<file path="config.mk">
export PLATFORM = ihp-sg13g2
export DESIGN_NAME = eve_gene_aligner
export DESIGN_NICKNAME = d
export VERILOG_FILES = /design/src/rtl/eve_pkg.sv /design/src/rtl/eve_pair_outreg.sv /design/src/rtl/eve_gene_aligner.sv
export SDC_FILE = /design/constraint.sdc
export NUM_CORES = 1
export LEC_CHECK = 0
export BUFFER_PORTS_ARGS = -buffer_cell sg13g2_buf_2
export CAP_MARGIN = 5
export CORE_ASPECT_RATIO = 0.6
export CORE_MARGIN = 25
export CORE_UTILIZATION = 57
export DETAILED_ROUTE_END_ITERATION = 16
export PLACE_DENSITY_LB_ADDON = 0.08
export SYNTH_ARGS = -nofsm -noshare
export SYNTH_HDL_FRONTEND = slang
export SYNTH_SLANG_ARGS = --single-unit
</file>
<file path="constraint.sdc">
create_clock -name clk -period 1.85 [get_ports clk]
set_input_delay 0 -clock clk [delete_from_list [all_inputs] [get_ports clk]]
set_output_delay 0 -clock clk [all_outputs]
set_load 0.1 [all_outputs]
</file>
<file path="src/rtl/eve_pkg.sv">
// Shared definitions for the EvE gene pipeline: gene field positions,
// key extraction, fitness encodings and the aligner state enum.
package eve_pkg;

   localparam int GENE_W   = 64;
   localparam int CONN_BIT = 55;
   localparam int ID_HI    = 47;
   localparam int ID_LO    = 40;
   localparam int DST_HI   = 39;
   localparam int DST_LO   = 32;
   localparam int KEY_W    = 17;

   localparam logic [1:0] FIT_EQ   = 2'b00;
   localparam logic [1:0] FIT_A    = 2'b01;
   localparam logic [1:0] FIT_B    = 2'b10;
   localparam logic [1:0] FIT_EQ_2 = 2'b11;

   typedef enum logic [2:0] {
      S_IDLE,
      S_MERGE,
      S_DRAIN_A,
      S_DRAIN_B,
      S_FLUSH
   } state_t;

   // Node genes sort before every connection gene because the conn bit is the key MSB.
   function automatic logic [KEY_W-1:0] gene_key(input logic [GENE_W-1:0] g);
      logic is_conn;
      is_conn  = g[CONN_BIT];
      gene_key = {is_conn, g[ID_HI:ID_LO], (is_conn ? g[DST_HI:DST_LO] : 8'h00)};
   endfunction

endpackage

</file>
<file path="src/rtl/eve_pair_outreg.sv">
// One-entry output register for aligned gene pairs; holds while the PE stalls.
module eve_pair_outreg #(
   parameter int W = 64
) (
   input  logic         clk,
   input  logic         rst,
   input  logic         load,
   input  logic [W-1:0] p1_d,
   input  logic [W-1:0] p2_d,
   input  logic         out_ready,
   output logic         wr_en,
   output logic [W-1:0] parent1,
   output logic [W-1:0] parent2,
   output logic         slot_free
);

   // A new pair may load when empty or when the current pair transfers now.
   assign slot_free = !wr_en || out_ready;

   // Pair register: load wins over drain so back-to-back pairs flow at full rate.
   always_ff @(posedge clk) begin
      if (!rst) begin
         wr_en   <= 1'b0;
         parent1 <= '0;
         parent2 <= '0;
      end else if (load) begin
         wr_en   <= 1'b1;
         parent1 <= p1_d;
         parent2 <= p2_d;
      end else if (out_ready) begin
         wr_en   <= 1'b0;
      end
   end

endmodule

</file>
<file path="src/rtl/eve_gene_aligner.sv">
// Merges two key-sorted parent gene streams into aligned pairs for the
// crossover PE and counts matching / disjoint / excess genes.
//
// state     | meaning
// ----------+--------------------------------------------------
// S_IDLE    | waiting for start
// S_MERGE   | both streams live, one key comparison per cycle
// S_DRAIN_A | B finished, remaining A genes are excess
// S_DRAIN_B | A finished, remaining B genes are excess
// S_FLUSH   | waiting for the last pair to leave, then done
module eve_gene_aligner #(
   parameter int GENE_W = 64,
   parameter int CNT_W  = 16
) (
   input  logic              clk,
   input  logic              rst,
   input  logic              start,
   input  logic [1:0]        fit_sel,
   input  logic [GENE_W-1:0] a_gene,
   input  logic [GENE_W-1:0] b_gene,
   input  logic              a_valid,
   input  logic              b_valid,
   input  logic              a_last,
   input  logic              b_last,
   output logic              a_ready,
   output logic              b_ready,
   output logic [GENE_W-1:0] parent1,
   output logic [GENE_W-1:0] parent2,
   output logic              wr_en,
   input  logic              out_ready,
   output logic [CNT_W-1:0]  match_cnt,
   output logic [CNT_W-1:0]  disjoint_cnt,
   output logic [CNT_W-1:0]  excess_cnt,
   output logic              done,
   output logic              busy,
   output logic              order_err
);

   import eve_pkg::*;

   state_t              state_q, state_d;
   logic [1:0]          fit_q;
   logic [KEY_W-1:0]    key_a, key_b, prev_a_q, prev_b_q;
   logic                seen_a_q, seen_b_q;
   logic                keep_a, keep_b;
   logic                pop_a, pop_b, load, slot_free;
   logic [GENE_W-1:0]   p1_d, p2_d;
   logic                inc_match, inc_disj, inc_exc;
   logic                done_d, done_q;
   logic                start_ok;

   assign key_a    = gene_key(a_gene);
   assign key_b    = gene_key(b_gene);
   assign keep_a   = (fit_q != FIT_B);
   assign keep_b   = (fit_q != FIT_A);
   assign start_ok = (state_q == S_IDLE) && start;

   assign a_ready  = pop_a;
   assign b_ready  = pop_b;
   assign busy     = (state_q != S_IDLE);
   assign done     = done_q;

   // Decision logic: at most one merge/drain step per cycle; dropped genes bypass the output slot.
   always_comb begin
      state_d   = state_q;
      pop_a     = 1'b0;
      pop_b     = 1'b0;
      load      = 1'b0;
      p1_d      = a_gene;
      p2_d      = b_gene;
      inc_match = 1'b0;
      inc_disj  = 1'b0;
      inc_exc   = 1'b0;
      done_d    = 1'b0;
      case (state_q)
         S_IDLE: begin
            if (start) state_d = S_MERGE;
         end
         S_MERGE: begin
            if (a_valid && b_valid) begin
               if (key_a == key_b) begin
                  if (slot_free) begin
                     pop_a     = 1'b1;
                     pop_b     = 1'b1;
                     load      = 1'b1;
                     inc_match = 1'b1;
                  end
               end else if (key_a < key_b) begin
                  if (slot_free || !keep_a) begin
                     pop_a    = 1'b1;
                     inc_disj = 1'b1;
                     load     = keep_a;
                     p2_d     = a_gene;
                  end
               end else begin
                  if (slot_free || !keep_b) begin
                     pop_b    = 1'b1;
                     inc_disj = 1'b1;
                     load     = keep_b;
                     p1_d     = b_gene;
                  end
               end
               if (pop_a && a_last && pop_b && b_last) state_d = S_FLUSH;
               else if (pop_a && a_last)               state_d = S_DRAIN_B;
               else if (pop_b && b_last)               state_d = S_DRAIN_A;
            end
         end
         S_DRAIN_A: begin
            if (a_valid && (slot_free || !keep_a)) begin
               pop_a   = 1'b1;
               inc_exc = 1'b1;
               load    = keep_a;
               p2_d    = a_gene;
               if (a_last) state_d = S_FLUSH;
            end
         end
         S_DRAIN_B: begin
            if (b_valid && (slot_free || !keep_b)) begin
               pop_b   = 1'b1;
               inc_exc = 1'b1;
               load    = keep_b;
               p1_d    = b_gene;
               if (b_last) state_d = S_FLUSH;
            end
         end
         S_FLUSH: begin
            if (slot_free) begin
               state_d = S_IDLE;
               done_d  = 1'b1;
            end
         end
         default: state_d = S_IDLE;
      endcase
   end

   // State, fitness latch and done pulse.
   always_ff @(posedge clk) begin
      if (!rst) begin
         state_q <= S_IDLE;
         fit_q   <= FIT_EQ;
         done_q  <= 1'b0;
      end else begin
         state_q <= state_d;
         done_q  <= done_d;
         if (start_ok) fit_q <= fit_sel;
      end
   end

   // Saturating statistics, cleared by an accepted start.
   always_ff @(posedge clk) begin
      if (!rst || start_ok) begin
         match_cnt    <= '0;
         disjoint_cnt <= '0;
         excess_cnt   <= '0;
      end else begin
         if (inc_match && (match_cnt != '1))    match_cnt    <= match_cnt + CNT_W'(1);
         if (inc_disj  && (disjoint_cnt != '1)) disjoint_cnt <= disjoint_cnt + CNT_W'(1);
         if (inc_exc   && (excess_cnt != '1))   excess_cnt   <= excess_cnt + CNT_W'(1);
      end
   end

   // Per-stream key history; the first gene of each genome has nothing to compare against.
   always_ff @(posedge clk) begin
      if (!rst || start_ok) begin
         order_err <= 1'b0;
         prev_a_q  <= '0;
         prev_b_q  <= '0;
         seen_a_q  <= 1'b0;
         seen_b_q  <= 1'b0;
      end else begin
         if (pop_a) begin
            if (seen_a_q && (key_a <= prev_a_q)) order_err <= 1'b1;
            prev_a_q <= key_a;
            seen_a_q <= 1'b1;
         end
         if (pop_b) begin
            if (seen_b_q && (key_b <= prev_b_q)) order_err <= 1'b1;
            prev_b_q <= key_b;
            seen_b_q <= 1'b1;
         end
      end
   end

   // Output pair register toward the PE.
   eve_pair_outreg #(.W(GENE_W)) u_outreg (
      .clk       (clk),
      .rst       (rst),
      .load      (load),
      .p1_d      (p1_d),
      .p2_d      (p2_d),
      .out_ready (out_ready),
      .wr_en     (wr_en),
      .parent1   (parent1),
      .parent2   (parent2),
      .slot_free (slot_free)
   );

endmodule

</file>
==> impl_metrics.json, run 1 <==
{
  "cts_buffers": 33,
  "ys_seq_area_frac": 0.420,
  "drtAntennaViolNets": 0,
  "cts_tree": "done",
  "clkPwrFrac": 0.179,
  "slowest_stage": "a221oi_1",
  "fin_crit_ns": 1.89,
  "hold_viol": 0,
  "swShare": 0.365,
  "layout_worst_path_cycle_share": 1.02,
  "cts.sinks": 220,
  "tap_cells": 0,
  "grt_antenna_before_repair": 0,
  "path_max_fanout": 8,
  "slew_viol_final": 0,
  "start_util": 0.577,
  "status": "finished, violations left",
  "powerDensity_nw_per_um2": 606,
  "pwr-share-comb": 0.435,
  "synth_ff_type": "dfrbpq_1",
  "core_um2": 44400,
  "pin_count": 320,
  "post_route_cells_drive_above_1_share": 0.208,
  "grt_pass1_wl_um": 103000,
  "place_congestion": 0.585,
  "path_cells": "nand2b_2 > buf_1 > nand2_2 > nand2_1 > o21ai_1 > buf_2 > buf_1 > a21oi_2 > a221oi_1 > buf_2 > buf_8 > buf_16 > buf_8 > o21ai_1 > a21oi_1",
  "fmax_mhz": 528,
  "wl_per_cell_um": 28.6,
  "critPathRequiredTime_ns": 2.03,
  "ys_types": 36,
  "vdd_drop_max_uv": 10200,
  "postPlaceCellArea_um2": 31000,
  "rows": 43,
  "hold_class": "in2reg",
  "syn_area_per_cell_um2": 15.0,
  "violations": "negative setup slack",
  "fillCellCount": 1820,
  "track_usage": 0.127,
  "final-seq-area_um2": 10800,
  "ys_top_cells_by_area": "dfrbpq_1 (42%), mux2_1 (9.9%), a21oi_1 (6.0%)",
  "p_leak_nw": 882,
  "die_y_um": 214,
  "setup.worst_path.class": "reg2reg",
  "fin_ws_ns": -0.0444,
  "clk_pin_slew_worst_paths_ns": 0.03,
  "route.detailed.drc": 0,
  "setup_violations": 55,
  "cpPeakStageDelay_ns": 0.24,
  "drt_wl_total_um": 71100,
  "vias": 14450,
  "synth_most_common_cell": "dfrbpq_1",
  "synth_common_cells": "dfrbpq_1 (220), a21oi_1 (170), inv_1 (161)",
  "multi_input_area_um2": 12200,
  "numPlacedInstances": 2321,
  "final_nets": 2620,
  "n_antenna_cell": 0,
  "cp-start-kind": "flop",
  "yosys.area.top_type_share": 0.420,
  "p_int_mw": 13.5,
  "rsz0062_at_grt": "yes",
  "grt_max_degree": 9,
  "avgViaCountPerCell": 5.82,
  "drv_cap": 0,
  "syn_inst": 1708,
  "dr.pass1.iters": 5,
  "end_kind": "flop",
  "p_sw_mw": 7.77,
  "ys_seq_elements": 220,
  "syn_area_um2": 25600,
  "htree_levels": 2,
  "yosysTopAreaCell": "dfrbpq_1",
  "stdcell_area_um2": 35200,
  "fin_worst_skew_ns": 0.0166,
  "gr-total-overflow": 0,
  "pwr-share-seq": 0.385,
  "yosys_warnings": 1,
  "cts_max_path_buffers": 3,
  "final_cells": 2481,
  "area_growth_pct": 37.2,
  "placement.io_buffers": 319,
  "relSlewSlack": 0.875,
  "die_area_um2": 69400,
  "drtIter0Drc": 827,
  "die_w_um": 324,
  "grt_pass1_vias": 14414,
  "crit_arrival_ns": 2.08,
  "clkLatencyLatePin_ns": 0.32,
  "fanout_violations": 0,
  "hpwl_um": 54300,
  "worstMarginPinSlew_ns": 0.314,
  "root_buffer": "buf_8"
}
-- area by class of cell --
type,instances,share of cell area
clock buffers,33,0.0395
clock inverters,1,0.000310
inverters,162,0.0252
multi-input cells,1138,0.348
flip-flops and latches,220,0.307
tie cells,220,0.0454
repair buffers,707,0.235
-- critical path: cells and delay by family, from the launching register on --
kind	cells	cell delay [ns]
buffers and inverters	7	0.73
AOI/OAI and AO/OA	5	0.60
and+or+nand+nor	3	0.28
DFF	1	0.17
-- final timing paths --
check | slack [ns] | from | endpoint | depth (start not counted)
max | -0.04 | fit_q[1] | u_outreg.parent1[8] | 15
min | 0.02 | a_gene[30] | u_outreg.parent1[30] | 4
max reg2reg | -0.04 | fit_q[1] | u_outreg.parent1[8] | 15
min reg2reg | 0.30 | seen_a_q | seen_a_q | 2
-- metrics by stage --
step	hold WS, ns	power (mW)	setup WS, ns	TNS (ns)	util
final	0.0189	21.3	-0.0444	-0.695	0.792
after floorplan	0.187	14.5	0.00211	0	-
after CTS	0.00397	20.7	0.000397	0	0.771
after detailed placement	0.218	16.8	-0.148	-13.67	0.699
after global routing	0.00704	22.0	-0.118	-7.18	0.792
after global placement	0.216	16.7	-0.0850	-4.61	0.699
-- power by group through the flow --
stage | sequential, mW | combinational [mW] | clock [mW]
after global placement | 8.24 | 8.43 | 0
after detailed placement | 8.26 | 8.53 | 0
final | 8.21 | 9.27 | 3.82
after floorplan | 11.2 | 3.30 | 0
after CTS | 8.21 | 8.72 | 3.81
after global routing | 8.29 | 9.69 | 3.99
-- flip-flops by register name, indices dropped and copies added (netlist names) --
register          flops
u_outreg.parent1     64
u_outreg.parent2     64
prev_a_q             17
prev_b_q             17
disjoint_cnt         16
excess_cnt           16
match_cnt            16
state_q               3
fit_q                 2
done                  1
order_err             1
seen_a_q              1
seen_b_q              1
u_outreg.wr_en        1
-- cells by family after synthesis --
| kind of cell | Yosys count | synth area share |
|---|---|---|
| AO/OA/AOI/OAI | 381 | 0.145 |
| XOR/XNOR | 38 | 0.0215 |
| buffers and inverters | 349 | 0.112 |
| flip-flops | 220 | 0.420 |
| multiplexers | 140 | 0.0991 |
| other | 1 | 0.000283 |
| AND/OR/NAND/NOR | 579 | 0.201 |
-- placed cells by master (no fill, tap or decap), types with 50 or more instances in the layout --
master / Yosys / final
buf_8: 18 / 50
inv_1: 161 / 161
dlygate4sd3_1: 0 / 107
nand2b_1: 131 / 129
and2_1: 72 / 72
dfrbpq_1: 220 / 215
buf_1: 91 / 177
o21ai_1: 129 / 129
mux2_1: 140 / 140
buf_2: 48 / 343
tiehi: 1 / 220
nor2_1: 71 / 71
nand2_1: 107 / 105
a21oi_1: 170 / 134
nand3_1: 68 / 68
-- routing by layer --
metal   vias to the layer above  wire, um  global-route usage
Metal5                        -       286             0.00134
Metal4                       21      3080             0.00547
Metal3                      519     31200               0.207
Metal2                     6755     36500               0.304
Metal1                     7155         -                   -
-- repair_timing --
item	4_1_cts	5_1_grt
pin swaps	3	40
hold buffers	107	0
endpoints found under the setup margin	72	155
resized for setup	3	94
hold endpoints to repair	107	0
setup buffers	5	15
Note: power is estimated with default switching activity, not from simulation.
==> run 2: changes to the inputs <==
--- a/config.mk
+++ b/config.mk
@@ -11,7 +11,8 @@
 export CORE_MARGIN = 25
 export CORE_UTILIZATION = 57
 export DETAILED_ROUTE_END_ITERATION = 16
-export PLACE_DENSITY_LB_ADDON = 0.08
+export PLACE_DENSITY = 0.88
+export SKIP_LAST_GASP = 1
 export SYNTH_ARGS = -nofsm -noshare
 export SYNTH_HDL_FRONTEND = slang
 export SYNTH_SLANG_ARGS = --single-unit
==> run 2 against run 1 <==
  * The flow still finishes with violations (negative setup slack)
  * Fmax is 0.47% higher
  * Cell count is 1.7% higher
  * Global-route usage is 0.81 points higher
  * Clock skew is 0.0080 ns lower
  * Via count is 6.6% higher
  * First-iteration DRC count is 59% higher
  * Worst setup slack better by 0.0089 ns
  * Final area is 0.48% higher
  * Largest cell class unchanged
==> impl_metrics.json, run 2 (same netlist as run 1, synthesis figures left out) <==
{
  "status": "finished, violations left",
  "violations": "negative setup slack",
  "n_antenna_cell": 0,
  "grt_pass1_wl_um": 109000,
  "grt_max_degree": 9,
  "drt_wl_total_um": 77300,
  "place_congestion": 0.562,
  "wl_per_cell_um": 30.7,
  "p_leak_nw": 890,
  "hold_viol": 0,
  "pre_cts_slack_ns": -0.211,
  "worstMarginPinSlew_ns": 0.263,
  "crit_arrival_ns": 2.06,
  "final_cell_mix": "buf_2 (357), tiehi (220), dfrbpq_1 (214)",
  "dr.pass1.iters": 5,
  "post_route_cells_drive_above_1_share": 0.204,
  "slew_viol_final": 0,
  "drtIter0Drc": 1317,
  "die_w_um": 324,
  "slowest_stage": "a221oi_1",
  "cpPeakStageDelay_ns": 0.18,
  "setup_violations": 8,
  "grt_antenna_before_repair": 0,
  "fin_crit_ns": 1.89,
  "layout_worst_path_cycle_share": 1.02,
  "route.detailed.drc": 0,
  "gr-total-overflow": 0,
  "drv_cap": 0,
  "setup.worst_path.class": "reg2reg",
  "fmax_mhz": 530,
  "top_regs": "u_outreg.parent1 x64, u_outreg.parent2 x64",
  "cts_max_path_buffers": 3,
  "gr-usage-metal3": 0.195,
  "path_cells": "nand2b_2 > a221oi_1 > a22oi_1 > o21ai_1 > buf_2 > a22oi_1 > a221oi_1 > buf_2 > buf_8 > buf_16 > buf_16 > buf_16 > o21ai_1 > a21oi_1",
  "cts_buffers": 33,
  "use_metal4": 0.0139,
  "die_area_um2": 69400,
  "track_usage": 0.135,
  "end_kind": "flop",
  "drtAntennaViolNets": 0,
  "cts_tree": "done",
  "hpwl_um": 55000,
  "root_buffer": "buf_8",
  "final_common_cell": "buf_2",
  "grt_pass1_vias": 14857,
  "start_util": 0.577,
  "clk_pin_slew_worst_paths_ns": 0.03,
  "hold_class": "in2reg",
  "fin_tns_setup_ns": -0.116,
  "core_um2": 44400,
  "critPathMostFrequentCell": "buf_16",
  "use_metal2": 0.347,
  "vias": 15398,
  "tap_cells": 0,
  "powerDensity_nw_per_um2": 607,
  "relSlewSlack": 0.895,
  "path_max_fanout": 8,
  "fin_ws_ns": -0.0355,
  "htree_levels": 2,
  "pin_count": 320,
  "die_y_um": 214,
  "cp-start-kind": "flop",
  "area_growth_pct": 37.8,
  "placement.io_buffers": 319,
  "cts.sinks": 220,
  "rsz0062_at_grt": "yes",
  "top_usage_layer": "Metal2",
  "fin_worst_skew_ns": 0.00859,
  "clkLatencyLatePin_ns": 0.31,
  "avgViaCountPerCell": 6.11,
  "final_nets": 2661,
  "critPathRequiredTime_ns": 2.02,
  "fanout_violations": 0,
  "rows": 43,
  "vdd_drop_max_uv": 11000
}
-- run 2: timing repair --
item                                    4_1_cts  5_1_grt
setup buffers                                 5       24
hold buffers                                108        0
endpoints found under the setup margin       74      153
gates resized for setup                       6       75
pin swaps                                     2       52
gates cloned                                  0        0
hold endpoints to repair                    111        0
-- run 2: stage by stage --
| step | utilization | instances | hold slack (ns) | total power [mW] | cell area [um^2] |
|---|---|---|---|---|---|
| 5_1_grt | 0.796 | 2522 | 0.0118 | 22.1 | 35300 |
| 4_1_cts | 0.778 | 2502 | 0.00345 | 20.8 | 34500 |
| 6_report | 0.796 | 2522 | 0.0309 | 21.4 | 35300 |
| 2_1_floorplan | - | 1927 | 0.187 | 14.5 | 27300 |
| 3_3_place_gp | 0.705 | 2356 | 0.265 | 16.6 | 31300 |
| 3_5_place_dp | 0.705 | 2356 | 0.267 | 16.8 | 31300 |
-- run 2: final cells by class --
cell class	count	area, um^2
Multi-Input combinational cell	1138	12100
Sequential cell	220	10800
Fill cell	1693	9070
Timing Repair Buffer	748	8530
Tie cell	220	1600
Clock buffer	33	1390
Inverter	162	887
Clock inverter	1	10.9
-- run 2: worst paths after layout --
kind | to | from | slack, ns | cells past startpoint
setup / recovery | u_outreg.parent1[30] | fit_q[1] | -0.04 | 14
hold / removal | prev_a_q[4] | a_gene[36] | 0.03 | 4
setup reg to reg | u_outreg.parent1[30] | fit_q[1] | -0.04 | 14
hold reg to reg | disjoint_cnt[15] | disjoint_cnt[15] | 0.30 | 2
-- run 2: per-layer routing --
metal / routed length, um / up-vias
Metal1: - / 7228
Metal2: 39500 / 7113
Metal3: 30300 / 1020
Metal4: 7250 / 37
Metal5: 311 / -
-- run 2: power by group --
group / switching, mW / internal, mW
combinational: 6.04 / 3.29
clock: 1.46 / 2.39
sequential: 0.406 / 7.85
total: 7.91 / 13.5
-- run 2: critical path, delay by kind of cell, from the launching register on --
kind | cells | cell delay [ns]
AO/OA/AOI/OAI | 7 | 0.81
buffers and inverters | 6 | 0.60
AND/OR/NAND/NOR | 1 | 0.15
flip-flops | 1 | 0.17
==> run 3: changes to the inputs <==
--- a/config.mk
+++ b/config.mk
@@ -11,7 +11,7 @@
 export CORE_MARGIN = 25
 export CORE_UTILIZATION = 57
 export DETAILED_ROUTE_END_ITERATION = 16
-export PLACE_DENSITY = 0.88
+export PLACE_DENSITY = 0.93
 export SKIP_LAST_GASP = 1
 export SYNTH_ARGS = -nofsm -noshare
 export SYNTH_HDL_FRONTEND = slang
==> run 3 against run 2 <==
  * The run still ends with negative setup slack unresolved
  * Cell count shrank 2.2%
  * First-iteration DRC count rose by 4.6%
  * Utilization is 1.0 points lower
  * Via count rose by 1.8%
  * Global-route usage up 0.38 points
  * Critical path depth did not move
  * Worst setup slack improved by 0.016 ns
  * Clock skew decreased by 0.0023 ns
  * Power increased by 0.29%
  * Clock-buffer cell count did not move
  * Clock power hardly changed
  * Final area is 1.3% lower
  * Critical path type unchanged
  * Largest cell class unchanged
  * Largest power group unchanged
==> impl_metrics.json, run 3 (same netlist as run 1, synthesis figures left out) <==
{
  "status": "finished, violations left",
  "violations": "negative setup slack",
  "vdd_drop_max_uv": 15600,
  "crit_arrival_ns": 2.05,
  "die_y_um": 214,
  "htree_levels": 2,
  "grt_pass1_wl_um": 111000,
  "worstMarginPinSlew_ns": 0.339,
  "grt_pass1_vias": 14933,
  "final_nets": 2605,
  "fin_tns_setup_ns": -0.130,
  "tap_cells": 0,
  "startpoint": "fit_q[1]",
  "fin_worst_skew_ns": 0.00632,
  "root_buffer": "buf_8",
  "r2r_setup_slack_ns": -0.02,
  "grt_max_degree": 9,
  "pwr-share-seq": 0.384,
  "hold_viol": 0,
  "reg2reg_depth": 14,
  "die_area_um2": 69400,
  "pwr-share-comb": 0.437,
  "post_route_cells_drive_above_1_share": 0.217,
  "clkPwrFrac": 0.179,
  "drtIter0Drc": 1378,
  "relSlewSlack": 0.865,
  "setup_violations": 11,
  "powerDensity_nw_per_um2": 617,
  "vias": 15672,
  "final_cells": 2466,
  "place_congestion": 0.567,
  "cts_buffers": 33,
  "reg2reg_from": "fit_q[1]",
  "cts.sinks": 220,
  "cts_max_path_buffers": 3,
  "critPathRequiredTime_ns": 2.03,
  "holdPathStages": 4,
  "p_sw_mw": 8.06,
  "hpwl_um": 55100,
  "swShare": 0.375,
  "clkLatencyLatePin_ns": 0.31,
  "placement.io_buffers": 319,
  "fillCellCount": 1679,
  "finalPower_mw": 21.5,
  "drv_cap": 0,
  "gr-total-overflow": 0,
  "fanout_violations": 0,
  "slew_viol_final": 0,
  "top_regs": "u_outreg.parent1 x64, u_outreg.parent2 x64",
  "start_util": 0.577,
  "final_cell_mix": "buf_2 (353), tiehi (220), dfrbpq_1 (215)",
  "pin_count": 320,
  "whs_ns": 0.0214,
  "timing.rr.end": "u_outreg.parent1[35]",
  "cp-start-kind": "flop",
  "p_int_mw": 13.4,
  "grt_antenna_before_repair": 0,
  "dr.pass1.iters": 5,
  "end_kind": "flop",
  "path_max_fanout": 6,
  "cts_tree": "done",
  "wl_per_cell_um": 32.4,
  "rsz0062_at_grt": "yes",
  "area_growth_pct": 36.1,
  "layout_worst_path_cycle_share": 1.01,
  "hold_class": "in2reg",
  "drtAntennaViolNets": 0,
  "track_usage": 0.139,
  "numPlacedInstances": 2304,
  "fin_crit_ns": 1.87,
  "core_um2": 44400,
  "setup.worst_path.class": "reg2reg",
  "crit_path_end": "u_outreg.parent1[35]",
  "fin_ws_ns": -0.0193,
  "final_common_cell": "buf_2",
  "n_antenna_cell": 0,
  "die_w_um": 324,
  "drt_wl_total_um": 79900,
  "clk_pin_slew_worst_paths_ns": 0.03,
  "route.detailed.drc": 0,
  "fmax_mhz": 535,
  "rows": 43,
  "p_leak_nw": 919,
  "avgViaCountPerCell": 6.36
}
## run 3: cell count changes in the layout (fill, tap and decap cells not counted), sizes merged
cell  before  now
buf      673  617
## run 3: power by group through the flow
| stage | Sequential, mW | Combinational [mW] | Clock [mW] |
|---|---|---|---|
| final | 8.26 | 9.39 | 3.85 |
| after global routing | 8.32 | 9.76 | 4.03 |
| after CTS | 8.21 | 8.65 | 3.83 |
| after detailed placement | 8.26 | 8.34 | 0 |
| after global placement | 8.23 | 8.17 | 0 |
| after floorplan | 11.2 | 3.30 | 0 |
## run 3: final cells by class
cell class	instances	area, um^2	area share
clock buffers	33	1390	0.0398
clock inverters	1	10.9	0.000312
inverters	162	887	0.0254
multi-input cells	1138	12300	0.353
flip-flops and latches	220	10800	0.309
tie cells	220	1600	0.0458
repair buffers	692	7910	0.227
## run 3: worst max-delay path, cell delays in order (launching register included)
cell,delay [ns]
dfrbpq_1,0.17
nand2b_2,0.12
a221oi_1,0.20
a22oi_1,0.11
o21ai_1,0.07
buf_2,0.14
buf_2,0.09
a21oi_2,0.03
a221oi_1,0.16
buf_2,0.15
buf_8,0.09
nand2b_2,0.11
buf_2,0.12
buf_2,0.10
a21oi_1,0.07
## run 3: timing repair
| action | 4_1_cts | 5_1_grt |
|---|---|---|
| setup buffers | 7 | 16 |
| gates resized for setup | 27 | 96 |
| hold buffers | 108 | 0 |
| setup endpoints to repair | 122 | 143 |
| pin swaps | 5 | 28 |
| hold endpoints to repair | 102 | 0 |
## run 3: worst min-delay path by stage
stage,endpoint,start
6_report,prev_a_q[13],a_gene[45]
5_1_grt,prev_a_q[8],a_gene[40]
4_1_cts,prev_a_q[13],a_gene[45]
3_5_place_dp,prev_a_q[3],a_gene[35]
3_3_place_gp,prev_a_q[9],a_gene[41]
2_1_floorplan,u_outreg.parent1[63],b_gene[63]
## run 3: through the flow
step           utilization  instance area, um^2  worst slack, ns
2_1_floorplan            -                27300          0.00211
3_3_place_gp         0.692                30700           -0.144
3_5_place_dp         0.692                30700           -0.258
4_1_cts              0.768                34100          -0.0433
5_1_grt              0.786                34900           -0.121
6_report             0.786                34900          -0.0193
## run 3: metal layers
| metal | part of all wire | GRT usage | vias up | routed length (um) |
|---|---|---|---|---|
| Metal5 | 0.0031 | 0.000199 | - | 246 |
| Metal4 | 0.13 | 0.0267 | 52 | 10700 |
| Metal2 | 0.48 | 0.345 | 7205 | 38100 |
| Metal1 | - | - | 7137 | - |
| Metal3 | 0.39 | 0.201 | 1278 | 30900 |
